This run uses the ASAP7 PDK with modified .lib files. The gates' delay, capacitance and power values were changed, so the results differ from those of the original ASAP7. The other PDK files (.lef, .gds, wire RC) are unchanged.

===== src/rtl/mem_channel_arbiter_pkg.sv =====
// Shared definitions for the memory channel arbiter.
// Contents: access width and arbiter state enums, the read-tracking entry
// type, and the round-robin pointer helper.
package mem_channel_arbiter_pkg;

  typedef enum logic {
    SINGLE_WIDTH = 1'b0,
    DOUBLE_WIDTH = 1'b1
  } DataWidth_t;

  typedef enum logic {
    ARB_IDLE   = 1'b0,
    ARB_SECOND = 1'b1
  } ArbState_t;

  // Channel index field sized for the largest supported channel count (8).
  localparam int unsigned CH_IDX_W = 3;

  // One in-flight read beat travelling alongside the bank read latency.
  typedef struct packed {
    logic                vld;
    logic [CH_IDX_W-1:0] ch;
    logic                last;
    logic                dbl;
  } rd_track_t;

  // Round-robin successor of idx among n channels.
  function automatic int unsigned rr_next(input int unsigned idx, input int unsigned n);
    return (idx + 32'd1 >= n) ? 32'd0 : idx + 32'd1;
  endfunction

endpackage


===== src/rtl/mem_channel_arbiter_rr_arbiter.sv =====
// Round-robin arbiter: grants the first requesting channel at or after rr_ptr_i.
// Ports:
//   req_i       - per-channel request vector
//   rr_ptr_i    - highest-priority channel index this cycle
//   advance_i   - arbitration enabled this cycle; when low no grant is made
//   grant_oh_o  - one-hot grant
//   grant_idx_o - binary index of the granted channel (0 when no grant)
module mem_channel_arbiter_rr_arbiter #(
  parameter  int unsigned NUM_CH = 4,
  localparam int unsigned IDX_W  = $clog2(NUM_CH)
) (
  input  logic [NUM_CH-1:0] req_i,
  input  logic [IDX_W-1:0]  rr_ptr_i,
  input  logic              advance_i,
  output logic [NUM_CH-1:0] grant_oh_o,
  output logic [IDX_W-1:0]  grant_idx_o
);

  int unsigned idx;
  logic        found;

  // Scan channels starting at the pointer; first requester wins.
  always_comb begin
    grant_oh_o  = '0;
    grant_idx_o = '0;
    found       = 1'b0;
    idx         = 32'd0;
    for (int unsigned i = 0; i < NUM_CH; i++) begin
      idx = (32'(rr_ptr_i) + i) % NUM_CH;
      if (advance_i && !found && req_i[IDX_W'(idx)]) begin
        found                     = 1'b1;
        grant_oh_o[IDX_W'(idx)]   = 1'b1;
        grant_idx_o               = IDX_W'(idx);
      end
    end
  end

endmodule


===== src/rtl/mem_channel_arbiter.sv =====
// N-channel round-robin port onto one single-port memory bank. Double-width
// accesses are split into two consecutive beats; reads are tracked through a
// READ_LAT-deep pipeline and returned to the originating channel.
// Ports:
//   clk, rst                  - clock, asynchronous active-high reset
//   req_valid/req_ready       - per-channel request handshake
//   req_write/req_width       - per-channel direction and access width
//   req_addr/req_wdata        - per-channel base address and 2-word write data
//   rsp_valid/rsp_rdata       - one-hot read response strobe and shared data
//   bank_en/bank_chip_en      - bank access enable, 1 = write beat
//   bank_addr/bank_wdata      - bank address and write word
//   bank_rdata                - bank read word, READ_LAT cycles after a read beat
module mem_channel_arbiter
  import mem_channel_arbiter_pkg::*;
#(
  parameter int unsigned NUM_CH   = 4,
  parameter int unsigned DATA_W   = 16,
  parameter int unsigned ADDR_W   = 16,
  parameter int unsigned READ_LAT = 2
) (
  input  logic                               clk,
  input  logic                               rst,
  input  logic [NUM_CH-1:0]                  req_valid,
  output logic [NUM_CH-1:0]                  req_ready,
  input  logic [NUM_CH-1:0]                  req_write,
  input  DataWidth_t                         req_width [NUM_CH],
  input  logic [NUM_CH-1:0][ADDR_W-1:0]      req_addr,
  input  logic [NUM_CH-1:0][2*DATA_W-1:0]    req_wdata,
  output logic [NUM_CH-1:0]                  rsp_valid,
  output logic [2*DATA_W-1:0]                rsp_rdata,
  output logic                               bank_en,
  output logic                               bank_chip_en,
  output logic [ADDR_W-1:0]                  bank_addr,
  output logic [DATA_W-1:0]                  bank_wdata,
  input  logic [DATA_W-1:0]                  bank_rdata
);

  localparam int unsigned CH_W = $clog2(NUM_CH);

  ArbState_t             state_q, state_d;
  logic [CH_W-1:0]       rr_ptr_q, rr_ptr_d;
  logic [CH_W-1:0]       lat_ch_q, lat_ch_d;
  logic [ADDR_W-1:0]     lat_addr_q, lat_addr_d;
  logic                  lat_write_q, lat_write_d;
  logic [DATA_W-1:0]     lat_whi_q, lat_whi_d;
  logic [ADDR_W-1:0]     last_addr_q;
  logic [DATA_W-1:0]     last_wdata_q;
  rd_track_t             pipe_q [READ_LAT];
  rd_track_t             issue;
  rd_track_t             ret;
  logic [DATA_W-1:0]     low_q, low_d;
  logic [NUM_CH-1:0]     rsp_valid_q, rsp_valid_d;
  logic [2*DATA_W-1:0]   rsp_rdata_q, rsp_rdata_d;
  logic [NUM_CH-1:0]     grant_oh;
  logic [CH_W-1:0]       grant_idx;
  logic                  advance;

  // Arbitrate only between transactions and never while reset is asserted.
  assign advance = (state_q == ARB_IDLE) && !rst;

  mem_channel_arbiter_rr_arbiter #(.NUM_CH(NUM_CH)) u_rr_arbiter (
    .req_i       (req_valid),
    .rr_ptr_i    (rr_ptr_q),
    .advance_i   (advance),
    .grant_oh_o  (grant_oh),
    .grant_idx_o (grant_idx)
  );

  // Beat issue, handshake and next-state logic.
  always_comb begin
    state_d      = state_q;
    rr_ptr_d     = rr_ptr_q;
    lat_ch_d     = lat_ch_q;
    lat_addr_d   = lat_addr_q;
    lat_write_d  = lat_write_q;
    lat_whi_d    = lat_whi_q;
    req_ready    = '0;
    bank_en      = 1'b0;
    bank_chip_en = 1'b0;
    bank_addr    = last_addr_q;
    bank_wdata   = last_wdata_q;
    issue        = '0;
    case (state_q)
      ARB_IDLE: begin
        if (|grant_oh) begin
          bank_en      = 1'b1;
          bank_chip_en = req_write[grant_idx];
          bank_addr    = req_addr[grant_idx];
          bank_wdata   = req_wdata[grant_idx][DATA_W-1:0];
          issue.vld    = !req_write[grant_idx];
          issue.ch     = CH_IDX_W'(grant_idx);
          if (req_width[grant_idx] == SINGLE_WIDTH) begin
            req_ready  = grant_oh;
            rr_ptr_d   = CH_W'(rr_next(32'(grant_idx), NUM_CH));
            issue.last = 1'b1;
          end else begin
            // Latch the transaction so beat 1 does not depend on the requester.
            lat_ch_d    = grant_idx;
            lat_addr_d  = req_addr[grant_idx];
            lat_write_d = req_write[grant_idx];
            lat_whi_d   = req_wdata[grant_idx][2*DATA_W-1:DATA_W];
            issue.dbl   = 1'b1;
            state_d     = ARB_SECOND;
          end
        end
      end
      ARB_SECOND: begin
        bank_en             = 1'b1;
        bank_chip_en        = lat_write_q;
        bank_addr           = lat_addr_q + ADDR_W'(1);
        bank_wdata          = lat_whi_q;
        req_ready[lat_ch_q] = 1'b1;
        rr_ptr_d            = CH_W'(rr_next(32'(lat_ch_q), NUM_CH));
        issue.vld           = !lat_write_q;
        issue.ch            = CH_IDX_W'(lat_ch_q);
        issue.last          = 1'b1;
        issue.dbl           = 1'b1;
        state_d             = ARB_IDLE;
      end
      default: state_d = ARB_IDLE;
    endcase
  end

  assign ret = pipe_q[READ_LAT-1];

  // Read return: hold beat 0 of a double read, respond on the last beat.
  always_comb begin
    rsp_valid_d = '0;
    rsp_rdata_d = rsp_rdata_q;
    low_d       = low_q;
    if (ret.vld) begin
      if (ret.last) begin
        for (int unsigned i = 0; i < NUM_CH; i++) begin
          rsp_valid_d[i] = (ret.ch == CH_IDX_W'(i));
        end
        rsp_rdata_d = ret.dbl ? {bank_rdata, low_q} : {{DATA_W{1'b0}}, bank_rdata};
      end else begin
        low_d = bank_rdata;
      end
    end
  end

  always_ff @(posedge clk or posedge rst) begin
    if (rst) begin
      state_q      <= ARB_IDLE;
      rr_ptr_q     <= '0;
      lat_ch_q     <= '0;
      lat_addr_q   <= '0;
      lat_write_q  <= 1'b0;
      lat_whi_q    <= '0;
      last_addr_q  <= '0;
      last_wdata_q <= '0;
      low_q        <= '0;
      rsp_valid_q  <= '0;
      rsp_rdata_q  <= '0;
      for (int i = 0; i < READ_LAT; i++) pipe_q[i] <= '0;
    end else begin
      state_q      <= state_d;
      rr_ptr_q     <= rr_ptr_d;
      lat_ch_q     <= lat_ch_d;
      lat_addr_q   <= lat_addr_d;
      lat_write_q  <= lat_write_d;
      lat_whi_q    <= lat_whi_d;
      last_addr_q  <= bank_addr;
      last_wdata_q <= bank_wdata;
      low_q        <= low_d;
      rsp_valid_q  <= rsp_valid_d;
      rsp_rdata_q  <= rsp_rdata_d;
      pipe_q[0]    <= issue;
      for (int i = 1; i < READ_LAT; i++) pipe_q[i] <= pipe_q[i-1];
    end
  end

  assign rsp_valid = rsp_valid_q;
  assign rsp_rdata = rsp_rdata_q;

endmodule


===== config.mk =====
export PLATFORM = asap7
export DESIGN_NAME = mem_channel_arbiter
export DESIGN_NICKNAME = d
export VERILOG_FILES = /design/src/rtl/mem_channel_arbiter_pkg.sv /design/src/rtl/mem_channel_arbiter_rr_arbiter.sv /design/src/rtl/mem_channel_arbiter.sv
export SDC_FILE = /design/constraint.sdc
export NUM_CORES = 1
export LEC_CHECK = 0
export BUFFER_PORTS_ARGS = -buffer_cell BUFx2_ASAP7_75t_R
export CORE_MARGIN = 2
export CORE_UTILIZATION = 50
export CORNER = TC
export DETAILED_ROUTE_END_ITERATION = 10
export PLACE_DENSITY = 0.87
export RECOVER_POWER = 50
export SLEW_MARGIN = 20
export SYNTH_ARGS = -nofsm -noshare
export SYNTH_HDL_FRONTEND = slang
export SYNTH_SLANG_ARGS = --single-unit
export TC_NLDM_LIB_FILES = /design/modified/asap7sc7p5t_AO_RVT_TT_nldm_211120.lib /design/modified/asap7sc7p5t_INVBUF_RVT_TT_nldm_220122.lib /design/modified/asap7sc7p5t_OA_RVT_TT_nldm_211120.lib /design/modified/asap7sc7p5t_SIMPLE_RVT_TT_nldm_211120.lib /design/modified/asap7sc7p5t_SEQ_RVT_TT_nldm_220123.lib

===== constraint.sdc =====
# times in ps, capacitances in fF
create_clock -name clk -period 740 [get_ports clk]
set_clock_uncertainty 5 [all_clocks]
set_input_delay 74 -clock clk [delete_from_list [all_inputs] [get_ports clk]]
set_output_delay 74 -clock clk [all_outputs]
set_load 0.5 [all_outputs]

===== asap7_excerpts/config.mk =====
# Excerpt of asap7/config.mk
# A value set with ?= is a default, which the design's own settings replace.
export DONT_USE_CELLS          = *x1p*_ASAP7* *xp*_ASAP7*
export DONT_USE_CELLS          += SDF* ICG*
export IO_PLACER_H             ?= M4
export IO_PLACER_V             ?= M5
export MIN_ROUTING_LAYER       ?= M2
export MIN_CLK_ROUTING_LAYER   ?= M4
export MAX_ROUTING_LAYER       ?= M7

===== asap7_excerpts/tech.lef =====
# Excerpt of asap7/lef/asap7_tech_1x_201209.lef
LAYER M1
  TYPE ROUTING ;
  DIRECTION VERTICAL ;
  PITCH 0.036 ;
  WIDTH 0.018 ;
END M1
LAYER M2
  TYPE ROUTING ;
  DIRECTION HORIZONTAL ;
  WIDTH 0.018 ;
  PITCH 0.045 0.036 ;
END M2
LAYER M3
  TYPE ROUTING ;
  DIRECTION VERTICAL ;
  PITCH 0.036 ;
  WIDTH 0.018 ;
END M3
LAYER M4
  TYPE ROUTING ;
  DIRECTION HORIZONTAL ;
  PITCH 0.048 ;
  WIDTH 0.024 ;
END M4
LAYER M5
  TYPE ROUTING ;
  DIRECTION VERTICAL ;
  PITCH 0.048 ;
  WIDTH 0.024 ;
END M5
LAYER M6
  TYPE ROUTING ;
  DIRECTION HORIZONTAL ;
  PITCH 0.064 ;
  WIDTH 0.032 ;
END M6
LAYER M7
  TYPE ROUTING ;
  DIRECTION VERTICAL ;
  PITCH 0.064 ;
  WIDTH 0.032 ;
  TYPE ROUTING ;
  DIRECTION VERTICAL ;
END M7
# Excerpt of asap7/lef/asap7sc7p5t_28_R_1x_220121a.lef
SITE asap7sc7p5t
  CLASS CORE ;
  SIZE 0.054 BY 0.270 ;
END asap7sc7p5t

===== asap7_excerpts/setRC.tcl =====
# Excerpt of asap7/setRC.tcl
# kohm/um and fF/um, for estimates until the routed wires are extracted.
set_layer_rc -layer M2 -resistance 4.62311E-02 -capacitance 1.84542E-01
set_layer_rc -layer M3 -resistance 3.63251E-02 -capacitance 1.53955E-01
set_layer_rc -layer M4 -resistance 2.03083E-02 -capacitance 1.89434E-01
set_layer_rc -layer M5 -resistance 1.93005E-02 -capacitance 1.71593E-01
set_layer_rc -layer M6 -resistance 1.18619E-02 -capacitance 1.76146E-01
set_layer_rc -layer M7 -resistance 1.25311E-02 -capacitance 1.47030E-01
set_wire_rc -signal -resistance 3.23151E-02 -capacitance 1.73323E-01
set_wire_rc -clock -resistance 5.13971E-02 -capacitance 1.44549E-01

===== asap7_excerpts/modified/cells.lib =====
/* modified .lib: these are not the original PDK's values */
/* An excerpt, not the whole library; the values are the modified ones that the flow read. It holds,
   for a selection of cell families, the type with the most instances after synthesis of the first
   run. It also covers part of the worst setup path after layout of the first run. Some of that
   path's arcs have their delay table, with only the index points near the path's slews and loads.
   Where several tables fit an arc's edges, the slowest sets its delay; tables that set no delay on
   this path are left out. The other tables are samples, cut to their first index points. Units and
   nominal conditions, the same in each file, are given once. Everything else is left out. */
/* /design/modified/asap7sc7p5t_AO_RVT_TT_nldm_211120.lib (modified) */
library (asap7sc7p5t_AO_RVT_TT_nldm_211120) {
  delay_model : table_lookup;
  capacitive_load_unit (1,ff);
  leakage_power_unit : "1pW";
  time_unit : "1ps";
  voltage_unit : "1V";
  nom_voltage : 0.7;
  lu_table_template (delay_template_7x7_x1) {
    variable_1 : input_net_transition;
    variable_2 : total_output_net_capacitance;
  }
  power_lut_template (power_template_7x7_x1) {
    variable_1 : input_transition_time;
    variable_2 : total_output_net_capacitance;
  }
  cell (AO21x1_ASAP7_75t_R) {
    area : 0.08748;
    leakage_power () {
      value : 256.013;
    }
    pin (Y) {
      direction : output;
      function : "(A1 * A2) + (B)";
      internal_power () {
        related_pin : "B";
        when : "(!A1 * !A2)";
        rise_power (power_template_7x7_x1) {
          index_1 ("5, 10");
          index_2 ("0.72, 1.44, 2.88");
          values ( \
            "0.057611, 0.0599218, 0.0618136", \
            "0.0552398, 0.0574201, 0.0593815" \
          );
        }
      }
    }
    pin (A1) {
      direction : input;
      capacitance : 0.533784;
    }
    pin (A2) {
      direction : input;
      capacitance : 0.547219;
    }
    pin (B) {
      direction : input;
      capacitance : 0.547908;
    }
  }
  cell (AOI211x1_ASAP7_75t_R) {
    area : 0.17496;
    pin (Y) {
      direction : output;
      function : "(!A1 * !B * !C) + (!A2 * !B * !C)";
      timing () {
        related_pin : "B";
        timing_sense : negative_unate;
        timing_type : combinational;
        when : "(!A1 * A2 * !C)";
        cell_rise (delay_template_7x7_x1) {
          index_1 ("5, 10, 20");
          index_2 ("5.76, 11.52, 23.04, 46.08");
          values ( \
            "27.8888, 49.8542, 93.7477, 181.536", \
            "28.7771, 50.7447, 94.6466, 182.444", \
            "30.4377, 52.4876, 96.3019, 184.078" \
          );
        }
      }
    }
    pin (A1) {
      direction : input;
      capacitance : 0.788498;
    }
    pin (A2) {
      direction : input;
      capacitance : 0.868856;
    }
    pin (B) {
      direction : input;
      capacitance : 0.845445;
    }
    pin (C) {
      direction : input;
      capacitance : 0.925622;
    }
  }
}
/* /design/modified/asap7sc7p5t_INVBUF_RVT_TT_nldm_220122.lib (modified) */
library (asap7sc7p5t_INVBUF_RVT_TT_nldm_211120) {
  lu_table_template (delay_template_7x7_x1) {
    variable_1 : input_net_transition;
    variable_2 : total_output_net_capacitance;
  }
  cell (BUFx2_ASAP7_75t_R) {
    area : 0.0729;
    leakage_power () {
      value : 353.343;
    }
    pin (Y) {
      direction : output;
      function : "A";
      timing () {
        related_pin : "A";
        timing_sense : positive_unate;
        timing_type : combinational;
        cell_fall (delay_template_7x7_x1) {
          index_1 ("5, 10, 20");
          index_2 ("1.44, 2.88, 5.76");
          values ( \
            "12.3742, 14.4169, 17.9429", \
            "13.5034, 15.5605, 19.087", \
            "15.969, 17.9688, 21.4504" \
          );
        }
      }
    }
    pin (A) {
      direction : input;
      capacitance : 0.603735;
    }
  }
  cell (INVx1_ASAP7_75t_R) {
    area : 0.04374;
    leakage_power () {
      value : 115.619;
    }
    pin (Y) {
      direction : output;
      function : "!A";
      timing () {
        related_pin : "A";
        timing_sense : negative_unate;
        timing_type : combinational;
        cell_rise (delay_template_7x7_x1) {
          index_1 ("5, 10");
          index_2 ("11.52, 23.04, 46.08");
          values ( \
            "44.2251, 84.6258, 165.398", \
            "45.7829, 86.1289, 166.898" \
          );
        }
      }
    }
    pin (A) {
      direction : input;
      capacitance : 0.489743;
    }
  }
}
/* /design/modified/asap7sc7p5t_OA_RVT_TT_nldm_211120.lib (modified) */
library (asap7sc7p5t_OA_RVT_TT_nldm_211120) {
  lu_table_template (delay_template_7x7_x1) {
    variable_1 : input_net_transition;
    variable_2 : total_output_net_capacitance;
  }
  power_lut_template (power_template_7x7_x1) {
    variable_1 : input_transition_time;
    variable_2 : total_output_net_capacitance;
  }
  cell (OA211x2_ASAP7_75t_R) {
    area : 0.11664;
    leakage_power () {
      value : 424.635;
    }
    pin (Y) {
      direction : output;
      function : "(A1 * B * C) + (A2 * B * C)";
      timing () {
        related_pin : "A2";
        timing_sense : positive_unate;
        timing_type : combinational;
        cell_fall (delay_template_7x7_x1) {
          index_1 ("80, 160");
          index_2 ("1.44, 2.88");
          values ( \
            "43.1682, 46.4935", \
            "55.4907, 59.0879" \
          );
        }
      }
      internal_power () {
        related_pin : "C";
        when : "(!A1 * A2 * B)";
        rise_power (power_template_7x7_x1) {
          index_1 ("5, 10");
          index_2 ("1.44, 2.88, 5.76");
          values ( \
            "0.140487, 0.145102, 0.150998", \
            "0.139016, 0.143734, 0.150035" \
          );
        }
      }
    }
    pin (A1) {
      direction : input;
      capacitance : 0.566187;
    }
    pin (A2) {
      direction : input;
      capacitance : 0.599613;
    }
    pin (B) {
      direction : input;
      capacitance : 0.456822;
    }
    pin (C) {
      direction : input;
      capacitance : 0.469167;
    }
  }
}
/* /design/modified/asap7sc7p5t_SIMPLE_RVT_TT_nldm_211120.lib (modified) */
library (asap7sc7p5t_SIMPLE_RVT_TT_nldm_211120) {
  lu_table_template (delay_template_7x7_x1) {
    variable_1 : input_net_transition;
    variable_2 : total_output_net_capacitance;
  }
  cell (AND3x1_ASAP7_75t_R) {
    area : 0.08748;
    leakage_power () {
      value : 195.474;
    }
    pin (Y) {
      direction : output;
      function : "(A * B * C)";
      timing () {
        related_pin : "A";
        timing_sense : positive_unate;
        timing_type : combinational;
        cell_rise (delay_template_7x7_x1) {
          index_1 ("5, 10, 20");
          index_2 ("0.72, 1.44");
          values ( \
            "12.0468, 14.1271", \
            "12.7595, 14.8658", \
            "14.3358, 16.3816" \
          );
        }
      }
    }
    pin (A) {
      direction : input;
      capacitance : 0.613345;
    }
    pin (B) {
      direction : input;
      capacitance : 0.575136;
    }
    pin (C) {
      direction : input;
      capacitance : 0.574382;
    }
  }
  cell (NAND2x1_ASAP7_75t_R) {
    area : 0.08748;
    leakage_power () {
      value : 149.626;
    }
    pin (Y) {
      direction : output;
      function : "(!A) + (!B)";
      timing () {
        related_pin : "B";
        timing_sense : negative_unate;
        timing_type : combinational;
        cell_fall (delay_template_7x7_x1) {
          index_1 ("80, 160, 320");
          index_2 ("1.44, 2.88, 5.76");
          values ( \
            "11.9772, 16.8114, 24.1086", \
            "14.9075, 21.5405, 31.5325", \
            "17.781, 26.687, 40.4408" \
          );
        }
      }
    }
    pin (A) {
      direction : input;
      capacitance : 0.821852;
    }
    pin (B) {
      direction : input;
      capacitance : 0.821975;
    }
  }
  cell (NOR2x1_ASAP7_75t_R) {
    area : 0.08748;
    leakage_power () {
      value : 123.915;
    }
    pin (Y) {
      direction : output;
      function : "(!A * !B)";
      timing () {
        related_pin : "A";
        timing_sense : negative_unate;
        timing_type : combinational;
        cell_rise (delay_template_7x7_x1) {
          index_1 ("5, 10, 20");
          index_2 ("0.72, 1.44");
          values ( \
            "5.12787, 6.67802", \
            "5.95863, 7.52101", \
            "7.27763, 9.01616" \
          );
        }
      }
    }
    pin (A) {
      direction : input;
      capacitance : 0.841142;
    }
    pin (B) {
      direction : input;
      capacitance : 0.854431;
    }
  }
  cell (OR2x2_ASAP7_75t_R) {
    area : 0.08748;
    pin (Y) {
      direction : output;
      function : "(A) + (B)";
      timing () {
        related_pin : "A";
        timing_sense : positive_unate;
        timing_type : combinational;
        cell_rise (delay_template_7x7_x1) {
          index_1 ("80, 160");
          index_2 ("1.44, 2.88");
          values ( \
            "23.2132, 25.3701", \
            "30.0868, 32.4238" \
          );
        }
      }
    }
    pin (A) {
      direction : input;
      capacitance : 0.471247;
    }
    pin (B) {
      direction : input;
      capacitance : 0.484311;
    }
  }
  cell (OR5x1_ASAP7_75t_R) {
    area : 0.11664;
    leakage_power () {
      value : 143.657;
    }
    pin (Y) {
      direction : output;
      function : "(A) + (B) + (C) + (D) + (E)";
    }
    pin (A) {
      direction : input;
      capacitance : 0.480495;
    }
    pin (B) {
      direction : input;
      capacitance : 0.43679;
    }
    pin (C) {
      direction : input;
      capacitance : 0.435246;
    }
    pin (D) {
      direction : input;
      capacitance : 0.435831;
    }
    pin (E) {
      direction : input;
      capacitance : 0.470528;
    }
  }
  cell (TIEHIx1_ASAP7_75t_R) {
    area : 0.04374;
    leakage_power () {
      value : 1.85012;
    }
    pin (H) {
      direction : output;
      function : "1";
    }
  }
  cell (XNOR2x2_ASAP7_75t_R) {
    area : 0.16038;
    leakage_power () {
      value : 307.498;
    }
    pin (Y) {
      direction : output;
      function : "(A * B) + (!A * !B)";
      timing () {
        related_pin : "A";
        timing_sense : positive_unate;
        timing_type : combinational;
        when : "B";
        cell_rise (delay_template_7x7_x1) {
          index_1 ("5, 10, 20");
          index_2 ("1.44, 2.88, 5.76");
          values ( \
            "15.194, 17.7582, 22.1617", \
            "15.9951, 18.559, 22.9634", \
            "17.5549, 20.1103, 24.4984" \
          );
        }
      }
    }
    pin (A) {
      direction : input;
      capacitance : 1.10883;
    }
    pin (B) {
      direction : input;
      capacitance : 1.072;
    }
  }
}
/* /design/modified/asap7sc7p5t_SEQ_RVT_TT_nldm_220123.lib (modified) */
library (asap7sc7p5t_SEQ_RVT_TT_nldm_220123) {
  lu_table_template (delay_template_7x7) {
    variable_1 : input_net_transition;
    variable_2 : total_output_net_capacitance;
  }
  power_lut_template (passive_power_template_7x1) {
    variable_1 : input_transition_time;
  }
  cell (DFFASRHQNx1_ASAP7_75t_R) {
    area : 0.37908;
    leakage_power () {
      value : 421.29;
    }
    pin (QN) {
      direction : output;
      function : "IQN";
      timing () {
        related_pin : "CLK";
        timing_sense : non_unate;
        timing_type : rising_edge;
        cell_rise (delay_template_7x7) {
          index_1 ("5, 10, 20");
          index_2 ("0.72, 1.44, 2.88");
          values ( \
            "36.4131, 40.0955, 46.1511", \
            "37.6376, 41.3189, 47.3786", \
            "40.0199, 43.7135, 49.7667" \
          );
        }
      }
    }
    pin (CLK) {
      direction : input;
      capacitance : 0.36569;
      internal_power () {
        when : "(!D * !RESETN * !SETN * !QN)";
        rise_power (passive_power_template_7x1) {
          index_1 ("5, 10");
          values ( \
            "0.152198, 0.150542" \
          );
        }
      }
    }
    pin (D) {
      direction : input;
      capacitance : 0.443726;
    }
    pin (RESETN) {
      direction : input;
      capacitance : 0.584434;
    }
    pin (SETN) {
      direction : input;
      capacitance : 0.852766;
    }
    ff (IQN,IQNN) {
      clear : "!SETN";
      clocked_on : "CLK";
      next_state : "!D";
      preset : "!RESETN";
    }
  }
}

The following results are with the modified .lib, not the original.
# Word level (Yosys, flattened, before mapping)
# Index checks and enable logic that the tools add are counted.
# word_totals
regBits,134
in_bits,222
output_inout_bits,74
elab_cells,138
# op_classes
addsub,6
n_lt_le_gt_ge,14
eq_ne,5
n_mux,63
bitwise_logic,6
n_reduce_logical,25
# op_table
operator,count
$bmux 32 s2,1
$mux 32,2
$pmux 16 s2,2
$mux 16,3
$bmux 16 s2,1
$mux 4,8
$mux 1,20
$lt 2x3->1 const B,6
$add 16x1->16 const B,1
$mux 2,8
$logic_and 1x1->1,13
$bmux 1 s2,6
$or 4x4->4,3
$pmux 6 s2,1
$demux 1 s2,5
$ge 2x1->1 const B,5
$ge 3x3->1 const B,3
$pmux 4 s2,1
$add 2x1->3 const B,2
$eq 3x2->1 const B,2
$logic_not 1->1,6
$mux 6,1
$pmux 1 s2,3
$reduce_and 2->1,3
11 further kinds,13

# Depth between registers and ports, before layout
# Gate-level depths: netlist of the first run.
# logic_depth
word_depth,23
mapped_depth,13

# Cells and area by module
# Synthesis of the first run repeated with hierarchy kept, for this count alone.
# hier_totals
hier_cells,989
hier_area_um2,129.106
# modules_own_cells
module,instances,cells_per_inst,area_per_inst_um2
mem_channel_arbiter,1,933,122.049
mem_channel_arbiter_rr_arbiter,1,56,7.057

# Least setup slack after synthesis of the first run
# Ideal clock, no wire load.
# synth_path
path_type,in2out
startpoint,input rst
endpoint,output bank_wdata[10]
t_arrival_ps,593.5
t_required_ps,661.0
path_slack_ps,67.5
path_stages,10
n_path_buf,2
path_cell_list,INVx1 NAND2x1 AO221x1 OA33x2 BUFx3 BUFx2 OA211x2 AO21x1 OA211x2 AO221x1
# synth_between
elab_chain_len,20
word_cells_on_any_way,31
classes_between,mux (15); bitwise (3); reduce/logical (13)
# synth_rtl
element,line,text
from (decl),mem_channel_arbiter.sv:22,"input logic rst,"
$logic_not 1->1 (no source line) *,--,
$logic_and 1x1->1 *,mem_channel_arbiter.sv:59,assign advance = (state_q == ARB_IDLE) && !rst;
$logic_and 1x1->1,mem_channel_arbiter_rr_arbiter.sv:30,if (advance_i && !found && req_i[IDX_W'(idx)]) begin
$mux 1,mem_channel_arbiter_rr_arbiter.sv:30,
$logic_not 1->1,mem_channel_arbiter_rr_arbiter.sv:30,
$logic_and 1x1->1 (2 in series),mem_channel_arbiter_rr_arbiter.sv:30,
$mux 1,mem_channel_arbiter_rr_arbiter.sv:30,
$logic_not 1->1,mem_channel_arbiter_rr_arbiter.sv:30,
$logic_and 1x1->1 (2 in series),mem_channel_arbiter_rr_arbiter.sv:30,
$mux 1,mem_channel_arbiter_rr_arbiter.sv:30,
$logic_not 1->1,mem_channel_arbiter_rr_arbiter.sv:30,
$logic_and 1x1->1 (2 in series),mem_channel_arbiter_rr_arbiter.sv:30,
$mux 2,mem_channel_arbiter_rr_arbiter.sv:30,
$bmux 32 s2,mem_channel_arbiter.sv:89,bank_wdata = req_wdata[grant_idx][DATA_W-1:0];
$mux 32,--,
$mux 16 *,mem_channel_arbiter.sv:85,if (|grant_oh) begin
$pmux 16 s2 *,mem_channel_arbiter.sv:83,case (state_q)
to (decl),mem_channel_arbiter.sv:34,"output logic [DATA_W-1:0] bank_wdata,"
# Every way passes the cells marked *; elsewhere a longest branch is shown, timed or not. The select of a mux whose other input is x is not followed.

# Final worst setup path of the first run
# layout_path
startpoint,input rst
endpoint,output req_ready[0]
# layout_between
elab_chain_len,23
word_cells_on_any_way,34
classes_between,mux (17); bitwise (4); reduce/logical (13)
# layout_rtl
element,line,text
$logic_not 1->1 (no source line) *,--,
$logic_and 1x1->1 *,mem_channel_arbiter.sv:59,
$logic_and 1x1->1,mem_channel_arbiter_rr_arbiter.sv:30,
$mux 1,mem_channel_arbiter_rr_arbiter.sv:30,
$logic_not 1->1,mem_channel_arbiter_rr_arbiter.sv:30,
$logic_and 1x1->1 (2 in series),mem_channel_arbiter_rr_arbiter.sv:30,
$mux 1,mem_channel_arbiter_rr_arbiter.sv:30,
$logic_not 1->1,mem_channel_arbiter_rr_arbiter.sv:30,
[4 not listed],--,
$logic_and 1x1->1 (2 in series),mem_channel_arbiter_rr_arbiter.sv:30,
$mux 2,mem_channel_arbiter_rr_arbiter.sv:30,
$not 2->3 (not written as such),mem_channel_arbiter.sv:92,if (req_width[grant_idx] == SINGLE_WIDTH) begin
$bmux 1 s2,mem_channel_arbiter.sv:92,
$mux 1 (not written as such) (2 in series),mem_channel_arbiter.sv:92,
$mux 4,mem_channel_arbiter.sv:92,
$mux 4 *,mem_channel_arbiter.sv:85,
$pmux 4 s2 *,mem_channel_arbiter.sv:83,
to (decl),mem_channel_arbiter.sv:24,"output logic [NUM_CH-1:0] req_ready,"
# Marks and branches as above.

# Cells and area after synthesis of the first run, for the excerpt's cell types
# synth_cells_by_type
cell,count,area_um2
DFFASRHQNx1,132,50.039
OA211x2,132,15.396
INVx1,118,5.161
BUFx2,84,6.124
AO21x1,81,7.086
AOI211x1,50,8.748
NAND2x1,43,3.762
AND3x1,31,2.712
OR5x1,14,1.633
XNOR2x2,9,1.443
NOR2x1,5,0.437
OR2x2,3,0.262
TIEHIx1,1,0.044
types not in the excerpt (26),223,30.924
all cells,926,133.772

# Worst setup path after layout of the first run, arc by arc
# Loads are pin plus wire capacitance. Wire resistance can move a delay away from a plain table lookup.
# layout_path_start
path_type,in2out
port_arrival_ps,74.0
# layout_path_arcs
cell,arc,edges,wire_delay_in_ps,input_slew_ps,load_cap_fF,arc_delay_ps
BUFx2,A to Y,fall to fall,0.1,0.2,0.97,10.6
INVx1,A to Y,fall to rise,0.2,5.4,33.59,106.1
NAND2x1,B to Y,rise to fall,13.8,294.6,5.35,36.6
AO221x1,C to Y,fall to fall,0.9,52.4,1.69,29.5
OA33x2,A2 to Y,fall to fall,0.1,13.6,21.92,60.5
BUFx3,A to Y,fall to fall,14.0,90.1,52.26,42.9
OA211x2,A2 to Y,fall to fall,11.7,103.6,0.92,45.6
AOI211x1,B to Y,fall to rise,0.1,12.6,16.44,67.9
OR2x2,A to Y,rise to rise,4.2,156.8,2.81,32.0
AO32x1,B2 to Y,rise to rise,0.2,12.6,0.68,16.0
BUFx2,A to Y,rise to rise,0.0,10.6,1.93,13.4
# layout_path_end
t_arrival_ps,580.7
t_required_ps,661.0
path_slack_ps,80.3

The following results are with the modified .lib, not the original.
==> results of run 1 <==
-- registers in the layout, summed over array words and instances, names as in the netlist, 4 cells and up --
register and cells:
low_q 16, pipe_q 10, lat_whi_q 16, rsp_rdata 32, rsp_valid 4, last_wdata_q 16
last_addr_q 16, lat_addr_q 16
-- Yosys cell counts, drive strengths merged (10+ instances only) --
cell         n  area share
OA21        22       0.017
OR5         14       0.012
OAI22       11       0.012
DFFASRHQN  132        0.37
OAI21       24       0.021
AO21        81       0.053
AOI21       38       0.033
AO211       18       0.031
AND3        31       0.020
AND2        10      0.0065
INV        121       0.040
AOI211      50       0.065
OA31        22       0.036
NAND2       43       0.028
AO221       25       0.027
OA211      132        0.12
BUF         99       0.057
-- cell families after synthesis --
group                  count (synthesis)  share of synthesized area
XOR/XNOR                              10                     0.0120
flip-flops                           132                      0.374
AND/OR/NAND/NOR                      124                     0.0860
buffers and inverters                220                     0.0973
AO/OA/AOI/OAI                        439                      0.430
other                                  1                   0.000327
-- area by class of cell --
cell class / count / share of cell area
Sequential cell: 132 / 0.306
Tap cell: 118 / 0.0210
Clock buffer: 23 / 0.0273
Timing Repair Buffer: 308 / 0.139
Inverter: 121 / 0.0328
Multi-Input combinational cell: 573 / 0.431
Tie cell: 132 / 0.0353
Clock inverter: 9 / 0.00775
-- through the flow --
| stage | std cells | cell area, µm² | hold slack, ps | total power (W) | utilization |
|---|---|---|---|---|---|
| finish | 1416 | 164 | 24.8 | 0.00142 | 0.633 |
| global route | 1416 | 164 | 25.7 | 0.00149 | 0.633 |
| floorplan | 1057 | 140 | 27.5 | 0.00105 | - |
| CTS | 1416 | 164 | 25.8 | 0.00142 | 0.633 |
| detailed placement | 1384 | 158 | 28.0 | 0.00125 | 0.611 |
| global placement | 1384 | 158 | 27.8 | 0.00123 | 0.611 |
-- where the power goes --
part	switching [W]	leakage, nW	internal [W]
logic	0.000613	173	0.000349
clock network	0.0000841	19.4	0.0000870
registers	0.0000692	33.6	0.000218
total	0.000767	226	0.000654
-- routing by layer --
metal / track usage / up-vias
M1: - / 4001
M2: 0.230 / 5992
M3: 0.194 / 1063
M4: 0.0584 / 189
M5: 0.0437 / 0
M6: 0 / 0
M7: 0 / -
-- final timing paths --
path                                  to  slack (ps)  cells after the start
setup / recovery            req_ready[0]          80                     11
hold / removal                 pipe_q[0]          25                      1
setup reg to reg           lat_whi_q[15]         159                     10
hold reg to reg                pipe_q[0]          25                      1
max in group asynchronous  lat_addr_q[2]         443                      3
min in group asynchronous      pipe_q[7]          89                      2
==> impl_metrics.json, run 1 <==
{
  "layout_common_cells": "297 x BUFx2, 132 x OA211x2, 132 x DFFASRHQNx1, 132 x TIEHIx1, 118 x INVx1",
  "clock-root-buffer": "BUFx4",
  "io_pins": 296,
  "maxSlewViolCount": 0,
  "n_antenna_cell": 0,
  "max_stage_delay_ps": 106,
  "syn_inst": 926,
  "htree_levels": 4,
  "yosysWarningCount": 1,
  "m4_length_um": 618,
  "grt_pass1_wl_um": 5640,
  "r2r_start": "rr_ptr_q[1]",
  "regArea_um2": 50.0,
  "final_nets": 1507,
  "worstHoldStart": "pipe_q[6]",
  "arrival_ps": 581,
  "synth_ff_type": "DFFASRHQNx1",
  "syn_avg_cell_area_um2": 0.144,
  "fin_tns_setup_ps": 0,
  "vdd_drop_max_uv": 4620,
  "drtAntennaViolNets": 0,
  "crit_top_cell": "BUFx2",
  "cts_max_path_buffers": 2,
  "grt_max_degree": 95,
  "yosysSeqAreaShare": 0.374,
  "startpoint_type": "primary input",
  "place_congestion": 0.609,
  "maxSlewHeadroom": 0.0557,
  "m3WireLength_um": 1660,
  "die_area_um2": 414,
  "dr.pass1.iters": 4,
  "final_common_cell": "BUFx2",
  "globalRouteOverflowTotal": 0,
  "timing.final.crit_period_ps": 660,
  "drv_cap": 0,
  "slowest_stage": "INVx1",
  "drt_iter0_drc": 338,
  "finalWorstSetupSlack_ps": 80.3,
  "cts.sinks": 132,
  "drc_errors": 0,
  "avgViaCountPerCell": 7.94,
  "setup_viol": 0,
  "rsz0062_at_grt": "no",
  "start_util": 0.517,
  "dp_slack_ps": 160,
  "dpl.hpwl_um": 2770,
  "crit_start": "rst",
  "wl_um": 3750,
  "p_leak_nw": 226,
  "max_freq_mhz": 1520,
  "async_reset_ff_frac": 1.00,
  "cp_max_fo": 70,
  "hold_path_class": "reg2reg",
  "topRoutingLayerUsed": "M5",
  "critical_path_class": "in2out",
  "hold_viol_final": 0,
  "avgRoutedWirePerCell_um": 2.65,
  "tightest_slew_ps": 302,
  "synth_area_um2": 134,
  "pwr_density_cell_nw_per_um2": 8680,
  "cts_setup_buffers": 0,
  "multi_input_area_um2": 70.7,
  "ctsResizeCount": 0,
  "critPathCaptureType": "output pin",
  "clock_latency_ps": 60,
  "crit_buf_inv": 4,
  "hold_buffers": 0,
  "wirelength_m2_um": 1220,
  "fillCellCount": 1284,
  "grtUsageTotal": 0.106,
  "rows": 59,
  "worstPathRequired_ps": 661,
  "ys_ff_latch": 132,
  "cts_buffers": 17,
  "synth_cell_types": 39,
  "grt_pass1_vias": 10066,
  "cts_tree": "built",
  "vias": 11245,
  "clk_pin_slew_ps": 9,
  "synthToLayoutAreaGrowth_pct": 22.4,
  "fin_crit_sh": 0.892,
  "core_area_um2": 259,
  "worstPathCellList": "BUFx2, INVx1, NAND2x1, AO221x1, OA33x2, BUFx3, OA211x2, AOI211x1, OR2x2, AO32x1, BUFx2",
  "io_buffers": 295,
  "drive_above_1_share": 0.438,
  "die_x_um": 20.4,
  "die_y_um": 20.4,
  "status": "finished, final reports clean",
  "crit_family": "compound AO/OA/AOI/OAI gates"
}
Power figures use the tool's default switching activity.
==> inputs of run 2 (changes only) <==
Settings changed: CORE_UTILIZATION 50 to 55, CTS_BUF_LIST from default to BUFx4_ASAP7_75t_R, PLACE_DENSITY 0.87 to 0.93.
The following results are with the modified .lib, not the original.
==> run 2 against run 1 <==
Utilization rose by 5.0 points. Highest routed layer unchanged. Combinational power about the same. Routed wire length fell by 1.5%. Final cell count is 0.21% lower. Critical path type is now reg2out. Critical path depth is 1 lower. Largest power group unchanged. Critical endpoint unchanged. Hold slack worse by 0.37 ps.
==> impl_metrics.json, run 2 (same netlist as run 1, synthesis figures left out) <==
{
  "clk_pin_slew_ps": 16,
  "vdd_drop_max_uv": 3970,
  "n_antenna_cell": 0,
  "pwr_density_cell_nw_per_um2": 8470,
  "drtAntennaViolNets": 0,
  "fin_crit_sh": 0.885,
  "ctsResizeCount": 0,
  "fin_tns_setup_ps": 0,
  "synthToLayoutAreaGrowth_pct": 21.7,
  "cp_max_fo": 63,
  "grtUsageTotal": 0.111,
  "total_power_w": 0.00138,
  "arrival_ps": 576,
  "cts_buffers": 17,
  "final_common_cell": "BUFx2",
  "globalRouteOverflowTotal": 0,
  "maxSlewHeadroom": 0.217,
  "grt_pass1_vias": 10196,
  "avgRoutedWirePerCell_um": 2.61,
  "p_leak_nw": 218,
  "htree_levels": 4,
  "cts_max_path_buffers": 2,
  "largest_reg_flops": 32,
  "dp_slack_ps": 131,
  "place_area_um2": 158,
  "setup_viol": 0,
  "vias": 11215,
  "multi_input_area_um2": 70.7,
  "fillCellCount": 1116,
  "wl_um": 3690,
  "critical_path_class": "reg2out",
  "timing.final.crit_period_ps": 655,
  "place_congestion": 0.604,
  "critPathCaptureType": "output pin",
  "dr.pass1.iters": 4,
  "rrSetupSlack_ps": 127,
  "grt_max_degree": 93,
  "die_x_um": 19.6,
  "tightest_slew_ps": 250,
  "grt_pass1_wl_um": 5570,
  "cts_tree": "built",
  "final_nets": 1508,
  "startpoint_type": "register",
  "drc_errors": 0,
  "io_buffers": 295,
  "maxSlewViolCount": 0,
  "worstPathRequired_ps": 661,
  "max_freq_mhz": 1530,
  "die_y_um": 19.6,
  "finalWorstSetupSlack_ps": 84.8,
  "hold_buffers": 0,
  "fin_area_um2": 163,
  "clock-root-buffer": "BUFx4",
  "clock_latency_ps": 51,
  "hold_viol_final": 0,
  "final_cells": 1413,
  "rsz0062_at_grt": "no",
  "regArea_um2": 50.0,
  "drt_iter0_drc": 441,
  "avgViaCountPerCell": 7.94,
  "placed_cells": 1381,
  "status": "finished, final reports clean",
  "cts_setup_buffers": 0,
  "core_area_um2": 239,
  "drive_above_1_share": 0.439,
  "rows": 57,
  "die_area_um2": 384,
  "start_util": 0.561,
  "drv_cap": 0,
  "io_pins": 296,
  "cts.sinks": 132,
  "layout_common_cells": "296 x BUFx2, 132 x OA211x2, 132 x DFFASRHQNx1, 132 x TIEHIx1, 117 x INVx1",
  "hold_path_class": "reg2reg",
  "dpl.hpwl_um": 2790
}
[run 2: cell count changes in the layout (fill, tap and decap cells not counted), moves of 2 or more]
cell	change
BUFx4	+16
INVx8	+3
INVx5	-2
BUFx10	-16
BUFx4f	-3
BUFx16f	-2
INVx3	-2
BUFx3	+3
INVx6	+3
[run 2: cell type report]
class / instances / share of cell area
timing repair buffer: 309 / 0.140
sequential: 132 / 0.307
clock buffer: 17 / 0.0107
inverter: 121 / 0.0332
clock inverter: 15 / 0.0188
tie: 132 / 0.0355
multi-input combinational: 573 / 0.434
tap: 114 / 0.0204
[run 2: per-stage QoR]
| step | util | hold slack [ps] |
|---|---|---|
| 2_1_floorplan | - | 27.5 |
| 4_1_cts | 0.683 | 24.7 |
| 5_1_grt | 0.682 | 24.3 |
| 3_3_place_gp | 0.662 | 27.6 |
| 3_5_place_dp | 0.662 | 27.7 |
| 6_report | 0.682 | 24.5 |
[run 2: metal layers]
metal / vias to the layer above / wire length [µm] / share of wire / GRT usage
M4: 228 / 624 / 0.17 / 0.0614
M7: - / 0 / 0 / 0
M2: 5894 / 1080 / 0.29 / 0.222
M6: 0 / 0 / 0 / 0
M5: 0 / 247 / 0.067 / 0.0430
M3: 1090 / 1740 / 0.47 / 0.221
M1: 4003 / - / - / -
[run 2: final timing paths]
kind | start | to | depth (start not counted)
max | rr_ptr_q[1] | req_ready[0] | 10
min | pipe_q[11] | pipe_q[5] | 1
max reg2reg | rr_ptr_q[1] | lat_addr_q[6] | 9
min reg2reg | pipe_q[11] | pipe_q[5] | 1
max in group asynchronous | rst | rsp_valid[2] | 3
min in group asynchronous | rst | last_addr_q[10] | 2
[run 2: power by group]
group / leakage (nW) / switching [W] / total (W) / internal [W]
clock network: 10.9 / 0.0000877 / 0.000129 / 0.0000417
logic: 173 / 0.000611 / 0.000959 / 0.000348
registers: 33.6 / 0.0000731 / 0.000290 / 0.000217
[run 2: worst max-delay path: stages, from the launching register on]
cell and delay [ps]:
DFFASRHQNx1 109, INVx4 31, AO211x2 23, AO221x1 24
OA33x2 78, OAI21x1 26, BUFx3 39, AOI211x1 100
OR2x2 31, AO32x1 24, BUFx2 14
==> inputs of run 3 (changes only) <==
Settings changed: ABC_AREA from default to 1, PLACE_DENSITY 0.93 to 0.92, TNS_END_PERCENT from default to 20.
The following results are with the modified .lib, not the original.
==> run 3 against run 2 <==
The flow now finishes with violations (slew limit). Global-route usage down 0.57 points. Sequential share of layout area down 1.8 points. Sequential cell count unchanged. Utilization down 1.3 points. Routed wire length down 0.79%. Hold slack better by 0.089 ps. Die area up 6.9%. Critical endpoint is now bank_en. Highest routed layer unchanged.
==> impl_metrics.json, run 3 <==
{
  "finalWorstSetupSlack_ps": 198,
  "yosys-top-cells-count": "205 x NAND2x1, 163 x INVx1, 155 x NOR2x1, 132 x DFFASRHQNx1, 76 x NAND3x1",
  "tightest_slew_ps": 348,
  "clock_latency_ps": 49,
  "globalRouteOverflowTotal": 0,
  "cts.sinks": 132,
  "htree_levels": 4,
  "drc_errors": 0,
  "cts_tree": "built",
  "core_area_um2": 258,
  "avgViaCountPerCell": 6.71,
  "synthTopCellsByArea": "DFFASRHQNx1 34%, NAND2x1 12%, NOR2x1 9.3%",
  "grt_pass1_wl_um": 5570,
  "dp_slack_ps": 267,
  "synth_comb_area_leader": "simple AND/OR/NAND/NOR gates",
  "critPathCaptureType": "output pin",
  "maxSlewHeadroom": -0.0890,
  "worstPathCellList": "INVx4, NOR2x1, NOR2x2, NOR2x1, NOR2x1, NAND3x1, NAND2x1, NAND2x2, NAND3x2, NOR2x2, INVx2, BUFx2",
  "avgRoutedWirePerCell_um": 2.20,
  "final_common_cell": "BUFx2",
  "r2r_start": "rr_ptr_q[0]",
  "rrSetupSlack_ps": 308,
  "whs_path_depth": 1,
  "grt_pass1_vias": 10596,
  "r2r_end": "lat_whi_q[2]",
  "grt_max_degree": 81,
  "synth_cell_types": 32,
  "largest_reg_flops": 32,
  "async_reset_ff_frac": 1.00,
  "worstPathRequired_ps": 661,
  "cts_buffers": 17,
  "synth-simple-area-share": 0.435,
  "cts_setup_buffers": 0,
  "synthToLayoutAreaGrowth_pct": 18.9,
  "synth_xor_area_frac": 0.00110,
  "fin_tns_setup_ps": 0,
  "maxSlewViolCount": 54,
  "drv_cap": 0,
  "rows": 59,
  "ys_ff_latch": 132,
  "place_congestion": 0.580,
  "synth_compound_area_frac": 0.122,
  "arrival_ps": 463,
  "critical_path_class": "reg2out",
  "synth_area_leader_cell": "DFFASRHQNx1",
  "grtUsageTotal": 0.106,
  "status": "complete, but fails checks",
  "drtAntennaViolNets": 0,
  "fin_crit_sh": 0.732,
  "n_antenna_cell": 0,
  "synthAdderAreaFrac": 0,
  "dr.pass1.iters": 4,
  "ctsResizeCount": 0,
  "drive_above_1_share": 0.275,
  "critPathCapture": "bank_en",
  "synth_top_area_frac": 0.344,
  "crit_top_cell": "NOR2x1",
  "clock-root-buffer": "BUFx4",
  "max_stage_delay_ps": 86,
  "dpl.hpwl_um": 2890,
  "io_buffers": 295,
  "slowest_stage": "DFFASRHQNx1",
  "violations": "slew limit",
  "cts_max_path_buffers": 2,
  "final_nets": 1760,
  "wl_um": 3670,
  "reg2reg_depth": 12,
  "io_pins": 296,
  "clk_pin_slew_ps": 15,
  "yosys.cell_count.top_type": "NAND2x1",
  "hold_path_class": "reg2reg",
  "syn_avg_cell_area_um2": 0.126,
  "layout_common_cells": "297 x BUFx2, 205 x NAND2x1, 163 x INVx1, 155 x NOR2x1",
  "hold_viol_final": 0,
  "hold_buffers": 0,
  "die_area_um2": 410,
  "die_y_um": 20.3,
  "die_x_um": 20.3,
  "yosysWarningCount": 1,
  "drt_iter0_drc": 289,
  "max_freq_mhz": 1850,
  "setup_viol": 0,
  "timing.final.crit_period_ps": 542,
  "holdWs_ps": 24.6,
  "start_util": 0.563,
  "vias": 11189,
  "crit_start": "rr_ptr_q[0]",
  "syn_inst": 1157,
  "synth_area_um2": 145,
  "startpoint_type": "register",
  "rsz0062_at_grt": "no",
  "cp_max_fo": 57,
  "synth_ff_type": "DFFASRHQNx1",
  "yosysSeqAreaShare": 0.344
}
-- run 3: changes by cell type after synthesis, sizes merged, moves of 50 or more --
cell   change
OR3       +57
NAND2    +171
NAND3     +78
OA211    -132
INV       +50
NOR2     +165
-- run 3: cell families after synthesis --
logic type | after synthesis
AO/OA/AOI/OAI | 155
XOR/XNOR | 1
buffers and inverters | 239
flip-flops | 132
other | 1
AND/OR/NAND/NOR | 629
-- run 3: critical path, delay by kind of cell, from the launching register on --
kind                   cells  cell delay (ps)
buffers and inverters      3               62
flip-flops                 1               86
AND/OR/NAND/NOR            9              221
-- run 3: layout make-up --
cell class                      count  area (µm²)
Fill cell                        1313        85.2
Multi-Input combinational cell    785        81.2
Sequential cell                   132        50.0
Timing Repair Buffer              299        21.8
Inverter                          171        7.68
Tie cell                          132        5.77
Tap cell                          118        3.44
Clock buffer                       19        1.94
Clock inverter                     12       0.991
-- run 3: stage by stage --
| stage | instances | util | area, µm² |
|---|---|---|---|
| floorplan | 1288 | - | 151 |
| global placement | 1637 | 0.659 | 170 |
| detailed placement | 1637 | 0.659 | 170 |
| CTS | 1668 | 0.670 | 173 |
| global route | 1668 | 0.670 | 173 |
| finish | 1668 | 0.670 | 173 |
-- run 3: worst min path at each step --
stage / start / endpoint / slack, ps
global route: pipe_q[7] / pipe_q[1] / 26
finish: pipe_q[7] / pipe_q[1] / 25
global placement: pipe_q[7] / pipe_q[1] / 28
CTS: pipe_q[7] / pipe_q[1] / 25
detailed placement: pipe_q[7] / pipe_q[1] / 28
floorplan: pipe_q[6] / pipe_q[0] / 28
-- run 3: per-layer routing --
metal	vias to the layer above	global-route usage	wire, µm
M1	4282	-	-
M2	5820	0.212	1110
M3	915	0.201	1680
M4	172	0.0675	661
M5	0	0.0424	214
M6	0	0	0
M7	-	0	0
Power of run 3 is left out: the tool's default activity adds up to more than one toggle a clock period on the data nets, which glitch-free logic cannot reach.
